## src/rtl/ksa_slice_sequencer.sv

```systemverilog
// ksa_slice_sequencer
// Performs a WIDTH-bit addition by walking an external combinational
// SLICE-bit Kogge-Stone slice over the operands, least-significant slice
// first, with the inter-slice carry held in a register.
//
// state | meaning
// ------+---------------------------------------------------------------
// IDLE  | waiting for operands; in_ready high, slice inputs held at zero
// RUN   | one slice per cycle through the external KSA, idx = slice index
// DONE  | result registered, out_valid high until the sink takes it
//
// Accept at edge k gives out_valid after edge k+NSL. The slice inputs are
// forced to zero outside RUN so the external adder does not toggle while
// the sequencer is idle or holding a result.

module ksa_slice_sequencer #(
  parameter int WIDTH = 32,
  parameter int SLICE = 8
) (
  input  logic             clk,
  input  logic             rst_n,
  input  logic             in_valid,
  output logic             in_ready,
  input  logic [WIDTH-1:0] a,
  input  logic [WIDTH-1:0] b,
  input  logic             cin,
  output logic             out_valid,
  input  logic             out_ready,
  output logic [WIDTH-1:0] sum,
  output logic             cout,
  output logic             busy,
  output logic [SLICE-1:0] slice_a,
  output logic [SLICE-1:0] slice_b,
  output logic             slice_cin,
  input  logic [SLICE-1:0] slice_sum,
  input  logic             slice_cout
);

  localparam int NSL = WIDTH / SLICE;
  localparam int IW  = (NSL > 1) ? $clog2(NSL) : 1;
  localparam logic [IW-1:0] LAST_IDX = IW'(NSL - 1);

  typedef enum logic [1:0] {
    IDLE = 2'd0,
    RUN  = 2'd1,
    DONE = 2'd2
  } state_t;

  state_t state;
  state_t state_nx;

  logic [IW-1:0]    idx;
  logic             carry;
  logic [WIDTH-1:0] a_reg;
  logic [WIDTH-1:0] b_reg;
  logic [WIDTH-1:0] sum_reg;
  logic             cout_reg;
  logic             out_valid_reg;

  logic accept;
  logic last_slice;
  logic result_taken;

  assign accept       = (state == IDLE) && in_valid;
  assign last_slice   = (state == RUN) && (idx == LAST_IDX);
  assign result_taken = (state == DONE) && out_ready;

  // State register; reset is synchronous and wins over any pending handshake.
  always_ff @(posedge clk) begin
    if (!rst_n) begin
      state <= IDLE;
    end else begin
      state <= state_nx;
    end
  end

  // Next-state decode.
  always_comb begin
    state_nx = state;
    case (state)
      IDLE: begin
        if (accept) begin
          state_nx = RUN;
        end
      end
      RUN: begin
        if (last_slice) begin
          state_nx = DONE;
        end
      end
      DONE: begin
        if (result_taken) begin
          state_nx = IDLE;
        end
      end
      default: begin
        state_nx = IDLE;
      end
    endcase
  end

  // Operand capture, per-slice result/carry update and result handshake.
  always_ff @(posedge clk) begin
    if (!rst_n) begin
      idx           <= '0;
      carry         <= 1'b0;
      a_reg         <= '0;
      b_reg         <= '0;
      sum_reg       <= '0;
      cout_reg      <= 1'b0;
      out_valid_reg <= 1'b0;
    end else if (accept) begin
      a_reg   <= a;
      b_reg   <= b;
      carry   <= cin;
      idx     <= '0;
      sum_reg <= '0;
    end else if (state == RUN) begin
      for (int i = 0; i < NSL; i++) begin
        if (idx == IW'(i)) begin
          sum_reg[i*SLICE +: SLICE] <= slice_sum;
        end
      end
      carry <= slice_cout;
      if (last_slice) begin
        idx           <= '0;
        cout_reg      <= slice_cout;
        out_valid_reg <= 1'b1;
      end else begin
        idx <= idx + IW'(1);
      end
    end else if (result_taken) begin
      out_valid_reg <= 1'b0;
    end
  end

  // Slice operand mux; inputs stay at zero unless a slice is being computed.
  always_comb begin
    slice_a   = '0;
    slice_b   = '0;
    slice_cin = 1'b0;
    if (state == RUN) begin
      slice_cin = carry;
      for (int i = 0; i < NSL; i++) begin
        if (idx == IW'(i)) begin
          slice_a = a_reg[i*SLICE +: SLICE];
          slice_b = b_reg[i*SLICE +: SLICE];
        end
      end
    end
  end

  assign in_ready  = (state == IDLE);
  assign busy      = (state != IDLE);
  assign out_valid = out_valid_reg;
  assign sum       = sum_reg;
  assign cout      = cout_reg;

endmodule

```

## config.mk

```make
export PLATFORM = asap7
export DESIGN_NAME = ksa_slice_sequencer
export DESIGN_NICKNAME = d
export VERILOG_FILES = /design/src/rtl/ksa_slice_sequencer.sv
export SDC_FILE = /design/constraint.sdc
export NUM_CORES = 1
export LEC_CHECK = 0
export BUFFER_PORTS_ARGS = -buffer_cell BUFx3_ASAP7_75t_R
export CORE_MARGIN = 1
export CORE_UTILIZATION = 49
export CORNER = BC
export DETAILED_ROUTE_END_ITERATION = 8
export PLACE_DENSITY = 0.77
export SETUP_SLACK_MARGIN = 40.0
export SLEW_MARGIN = 20
export SYNTH_ARGS = -nofsm -noshare
export SYNTH_HDL_FRONTEND = slang
export SYNTH_SLANG_ARGS = --single-unit
```

## constraint.sdc

```tcl
# times in ps, capacitances in fF
create_clock -name clk -period 170 [get_ports clk]
set_clock_uncertainty 5 [all_clocks]
set_input_delay 34 -clock clk [delete_from_list [all_inputs] [get_ports clk]]
set_output_delay 34 -clock clk [all_outputs]
set_load 5 [all_outputs]
```

After elaboration in Yosys (flattened, before gate mapping) --
Index checks and enable logic that the tools add are counted.
Word-level totals: logic and storage cells 59, input bits 78, output and inout port bits 53, register bits 103
Operators by class: mux-type cells 21, add/sub/neg operators 1, eq/ne operators 8, reductions and logical operators 16, bitwise logic cells 2
Operators with widths (number):
- two-way mux 8 bit | 10
- AND reduction 3 bit | 3
- two-way mux 2 bit | 4
- AND reduction 2 bit | 4
- equality test 2 bit (second input constant) | 3
- two-way mux 1 bit | 6
- one-hot mux 2 bit (3 select lines) | 1
- nonzero test 2 bit | 3
- equality test 2 x 1 -> 1 bit (second input constant) | 2
- zero test 2 bit | 2
- != test 2 bit (second input constant) | 2
- logical AND 1 bit | 3
- adder 2 x 1 -> 2 bit (second input constant) | 1
- != test 2 x 1 -> 1 bit (second input constant) | 1
- NOT 1 bit | 2
- OR reduction 2 bit | 1

Longest topological paths before layout --
word-level depth 6, gate-level depth with buffers 6, depth with buffers taken out 3

Least setup slack after synthesis --
No wires, ideal clock.
kind register to output, start reg idx[1], end out slice_a[7], data required time 131.0 ps, stages on the path, launching flop included 5, slack -12.1 ps, path buffers 1, arrival time 143.1 ps, cell sequence DFFHQNx1 -> INVx2 -> BUFx2 -> OA211x2 -> OA21x2
Between the ends: longest elaborated chain between the ends 6, elaborated cells between the ends (all ways) 9, classes of those cells 3 x eq/ne; 5 x mux; 1 x reduce/logical
RTL lines:
- start, declared | RTL line 52 | logic [IW-1:0] idx;
- start signal, assigned | RTL line 130 | idx <= idx + IW'(1);
- zero test 2 bit | RTL line 145 | if (idx == IW'(i)) begin
- two-way mux 8 bit (3 in series) | RTL line 145
- two-way mux 8 bit * | RTL line 145
- two-way mux 8 bit * | RTL line 142 | if (state == RUN) begin
- end, declared | RTL line 32 | output logic [SLICE-1:0] slice_a,
Mark *: on every way between the ends. The rest lies on a longest branch, timed or not.

Final worst setup path --
start reg idx[0], end out slice_b[2]
Between the ends: longest elaborated chain between the ends 6, elaborated cells between the ends (all ways) 9, classes of those cells 3 x eq/ne; 5 x mux; 1 x reduce/logical
RTL lines:
- zero test 2 bit | RTL line 145
- two-way mux 8 bit (3 in series) | RTL line 145
- two-way mux 8 bit * | RTL line 145
- two-way mux 8 bit * | RTL line 142
- end, declared | RTL line 33 | output logic [SLICE-1:0] slice_b,
Marked as above.

==> summary.txt <==
Clocking
  – Worst skew pair latency: 50 ps
  – H-tree depth: 3
  – TritonCTS Sinks: 103
  – Clock-pin slew on the worst setup and hold paths: 22 ps
  – TritonCTS clock tree: built
  – CTS Root Cell: BUFx4
  – Inserted Clock Buffers: 9
  – Clk buf depth: 2

Route
  – M4 Wirelength: 234 um
  – Routed vias/inst: 6.919
  – DRC: 0
  – Wl on M2: 627 um
  – DR vias: 6172
  – WL final: 1.883 mm
  – Drt first pass iters: 4
  – M3 routed WL: 939 um
  – Per-cell routed wire length: 2.111 um
  – Initial detailed-routing violation count: 165
  – Number of routed nets with antenna violations: 0

Final layout
  – Multi-input gate area: 34.31 um^2
  – Fillers: 642
  – Final net count: 879
  – FF/Latch Area: 30.08 um^2
  – Final Cell Area: 103.0 um^2
  – Fraction of layout instances using a drive strength above 1: 0.6032
  – # diodes: 0
  – Synth-to-layout area growth: 44.97%

Critical path
  – Element type at the critical path start: flip-flop
  – Slowest CP cell: DFFHQNx2
  – Critical Path Max Stage Delay: 52 ps
  – Most numerous cell on the critical path: BUFx6f
  – Arrival time worst endpoint: 204 ps
  – CP required: 131 ps
  – CP Max Fanout: 12
  – Crit-path cells: BUFx6f -> BUFx4f -> OA211x2 -> OA21x2 -> BUFx6f
  – Crit. End Element: output pin
  – Setup Crit Path Kind: flip-flop to output pin

Power and ir drop
  – Power Density: 20290 nW/um^2
  – Peak VDD IR: 5653 uV
  – Clock power frac: 0.222
  – Psw: 0.0005867 W
  – Lkg Pwr: 77.25 nW
  – Comb power frac: 0.286
  – Internal power: 0.001503 W
  – Switching Fraction: 0.2807
  – Reg power frac: 0.492

Placement
  – Detailed placement HPWL: 1.136 mm
  – Post-place instance area: 83.15 um^2
  – # port buffers: 130
  – DP Worst Slack: -14.71 ps
  – RePlAce Congestion: 0.5600

Worst hold path
  – Class of the worst hold path: input pin to flip-flop

Timing
  – Final WS setup: -73.08 ps
  – Slew HR: 0.8378
  – Hold_ws: 4.603 ps
  – Worst Max-Slew Pin Slew: 51.90 ps
  – Final Hold Viols: 0
  – # setup viols final: 118
  – RSZ-0062 raised after global routing: true
  – Peak Freq: 4.114 GHz
  – Tmin final: 243.1 ps
  – TNS Setup: -3161 ps
  – Final Max Slew Viols: 0
  – Period Utilization, post-route: 1.430

Die
  – Die area: 197.2 um^2
  – # IOs: 131
  – Core footprint: 142.4 um^2
  – Die width: 14.04 um
  – Rows: 44
  – Initial core utilization: 0.4990
  – Die Height: 14.04 um

GRT
  – Number of global-route vias before repair: 5878
  – GRT Total Usage: 0.1099
  – Largest net degree at the start of global routing: 35
  – First-pass GRT wire length: 2.768 mm
  – GRT overflow: 0

Yosys
  – Yosys warns: 1
  – Seq cells post-synth: 103
  – Sequential element share of the synthesized area: 0.4227
  – Synth cell types: 25
  – Syn nets: 615
  – Cell area after synthesis: 71.06 um^2
  – Post-Syn Instances: 537
  – Syn avg cell area: 0.1323 um^2

Status
  – Failing checks: setup timing
  – Outcome: finished, violations left

Run
  – Max-cap viol count: 0
## logic make-up (layout without fill, tap and decap cells)
| family | count (synthesis) | count (layout) | synth area share |
|---|---|---|---|
| and+or+nand+nor | 147 | 155 | 0.1980 |
| AOI/OAI and AO/OA | 154 | 154 | 0.2575 |
| buffers and inverters | 133 | 392 | 0.1219 |
| DFF | 103 | 103 | 0.4227 |
## cells in the mapped netlist (all sizes together)
cell | n | area share
AND3 | 4 | 0.0049
AO21 | 3 | 0.0037
OR4 | 10 | 0.014
OA31 | 2 | 0.0062
AND2 | 4 | 0.0057
OA211 | 121 | 0.20
OR5 | 16 | 0.026
AND5 | 8 | 0.013
NAND2 | 98 | 0.12
OA21 | 19 | 0.027
AO33 | 1 | 0.0021
DFFHQN | 103 | 0.42
BUF | 52 | 0.072
AOI211 | 8 | 0.020
AND4 | 3 | 0.0043
OR2 | 1 | 0.0012
INV | 81 | 0.050
OR3 | 2 | 0.0025
NAND3 | 1 | 0.0041
## routing by layer
layer  vias to the layer above  global-route usage  share of wire
M7                           -                   0              0
M6                           0                   0              0
M5                           0             0.03696          0.044
M4                          93             0.03824           0.12
M3                         475              0.2239           0.50
M2                        3192              0.2359           0.33
M1                        2412                   -              -
## timing repair
action	4_1_cts	5_1_grt
resized for setup	81	64
hold endpoints to repair	64	0
endpoints found under the setup margin	156	156
hold buffers	64	0
setup buffers	34	25
gates cloned	19	8
pin swaps	5	20
## cell type report
type	instances	area share
Tap cell	88	0.02491
Clock inverter	1	0.0007076
Inverter	81	0.03595
Timing Repair Buffer	297	0.3009
Clock buffer	13	0.01260
Sequential cell	103	0.2920
Multi-Input combinational cell	309	0.3330
## power by group through the flow
stage	clock network, W	logic (W)	registers [W]
after floorplan	0	0.000344	0.00106
after global placement	0	0.000408	0.00106
after detailed placement	0	0.000412	0.00106
after CTS	0.000464	0.000536	0.00103
after global routing	0.000486	0.000618	0.00103
final	0.000464	0.000597	0.00103
## stage by stage
step                utilization  power (W)  std cells
detailed placement       0.5838   0.001474        728
finish                   0.7234   0.002090        892
global placement         0.5838   0.001471        728
CTS                      0.6827   0.002028        859
floorplan                     -   0.001399        537
global route             0.7234   0.002136        892
## final timing paths
kind | from | endpoint | slack (ps) | cells after the start
worst max register to register | state[0] | a_reg[22] | -26 | 9
worst min register to register | sum[3] | sum[3] | 46 | 2
worst min-delay path | cin | carry | 5 | 3
worst max-delay path | idx[0] | slice_b[2] | -73 | 5
## placed cells by master (no fill, tap or decap)
| cell | synthesis | layout |
|---|---|---|
| DFFHQNx1 | 103 | 100 |
| INVx5 | 0 | 1 |
| AND3x1 | 4 | 3 |
| INVx2 | 2 | 2 |
| AND4x2 | 0 | 4 |
| BUFx4f | 1 | 6 |
| OA211x2 | 121 | 121 |
| NAND2x2 | 1 | 5 |
| BUFx3 | 8 | 157 |
| DFFHQNx2 | 0 | 3 |
| OR3x1 | 2 | 2 |
| BUFx6f | 0 | 58 |
| INVx3 | 0 | 2 |
| INVx4 | 0 | 1 |
| INVx1 | 79 | 76 |
| AO33x2 | 1 | 1 |
| OA21x2 | 19 | 19 |
| AND4x1 | 3 | 1 |
| NAND3x2 | 1 | 3 |
| OA31x2 | 2 | 2 |
| BUFx12f | 6 | 14 |
| OR2x6 | 0 | 2 |
| OR5x1 | 16 | 16 |
| AND3x4 | 0 | 1 |
| AOI211x1 | 8 | 8 |
| NAND2x1 | 97 | 93 |
| BUFx2 | 37 | 66 |
| AND2x2 | 3 | 3 |
| OR4x2 | 0 | 1 |
| BUFx4 | 0 | 9 |
| AO21x1 | 3 | 3 |
| AND5x1 | 8 | 8 |
| AND2x6 | 0 | 1 |
| OR4x1 | 10 | 9 |
| AND2x4 | 1 | 3 |
## critical path, delay by kind of cell, from the launching register on
kind,cells,cell delay (ps)
flip-flops,1,52
AO/OA/AOI/OAI,2,45
buffers and inverters,3,53
(Power assumes the default switching activity.)
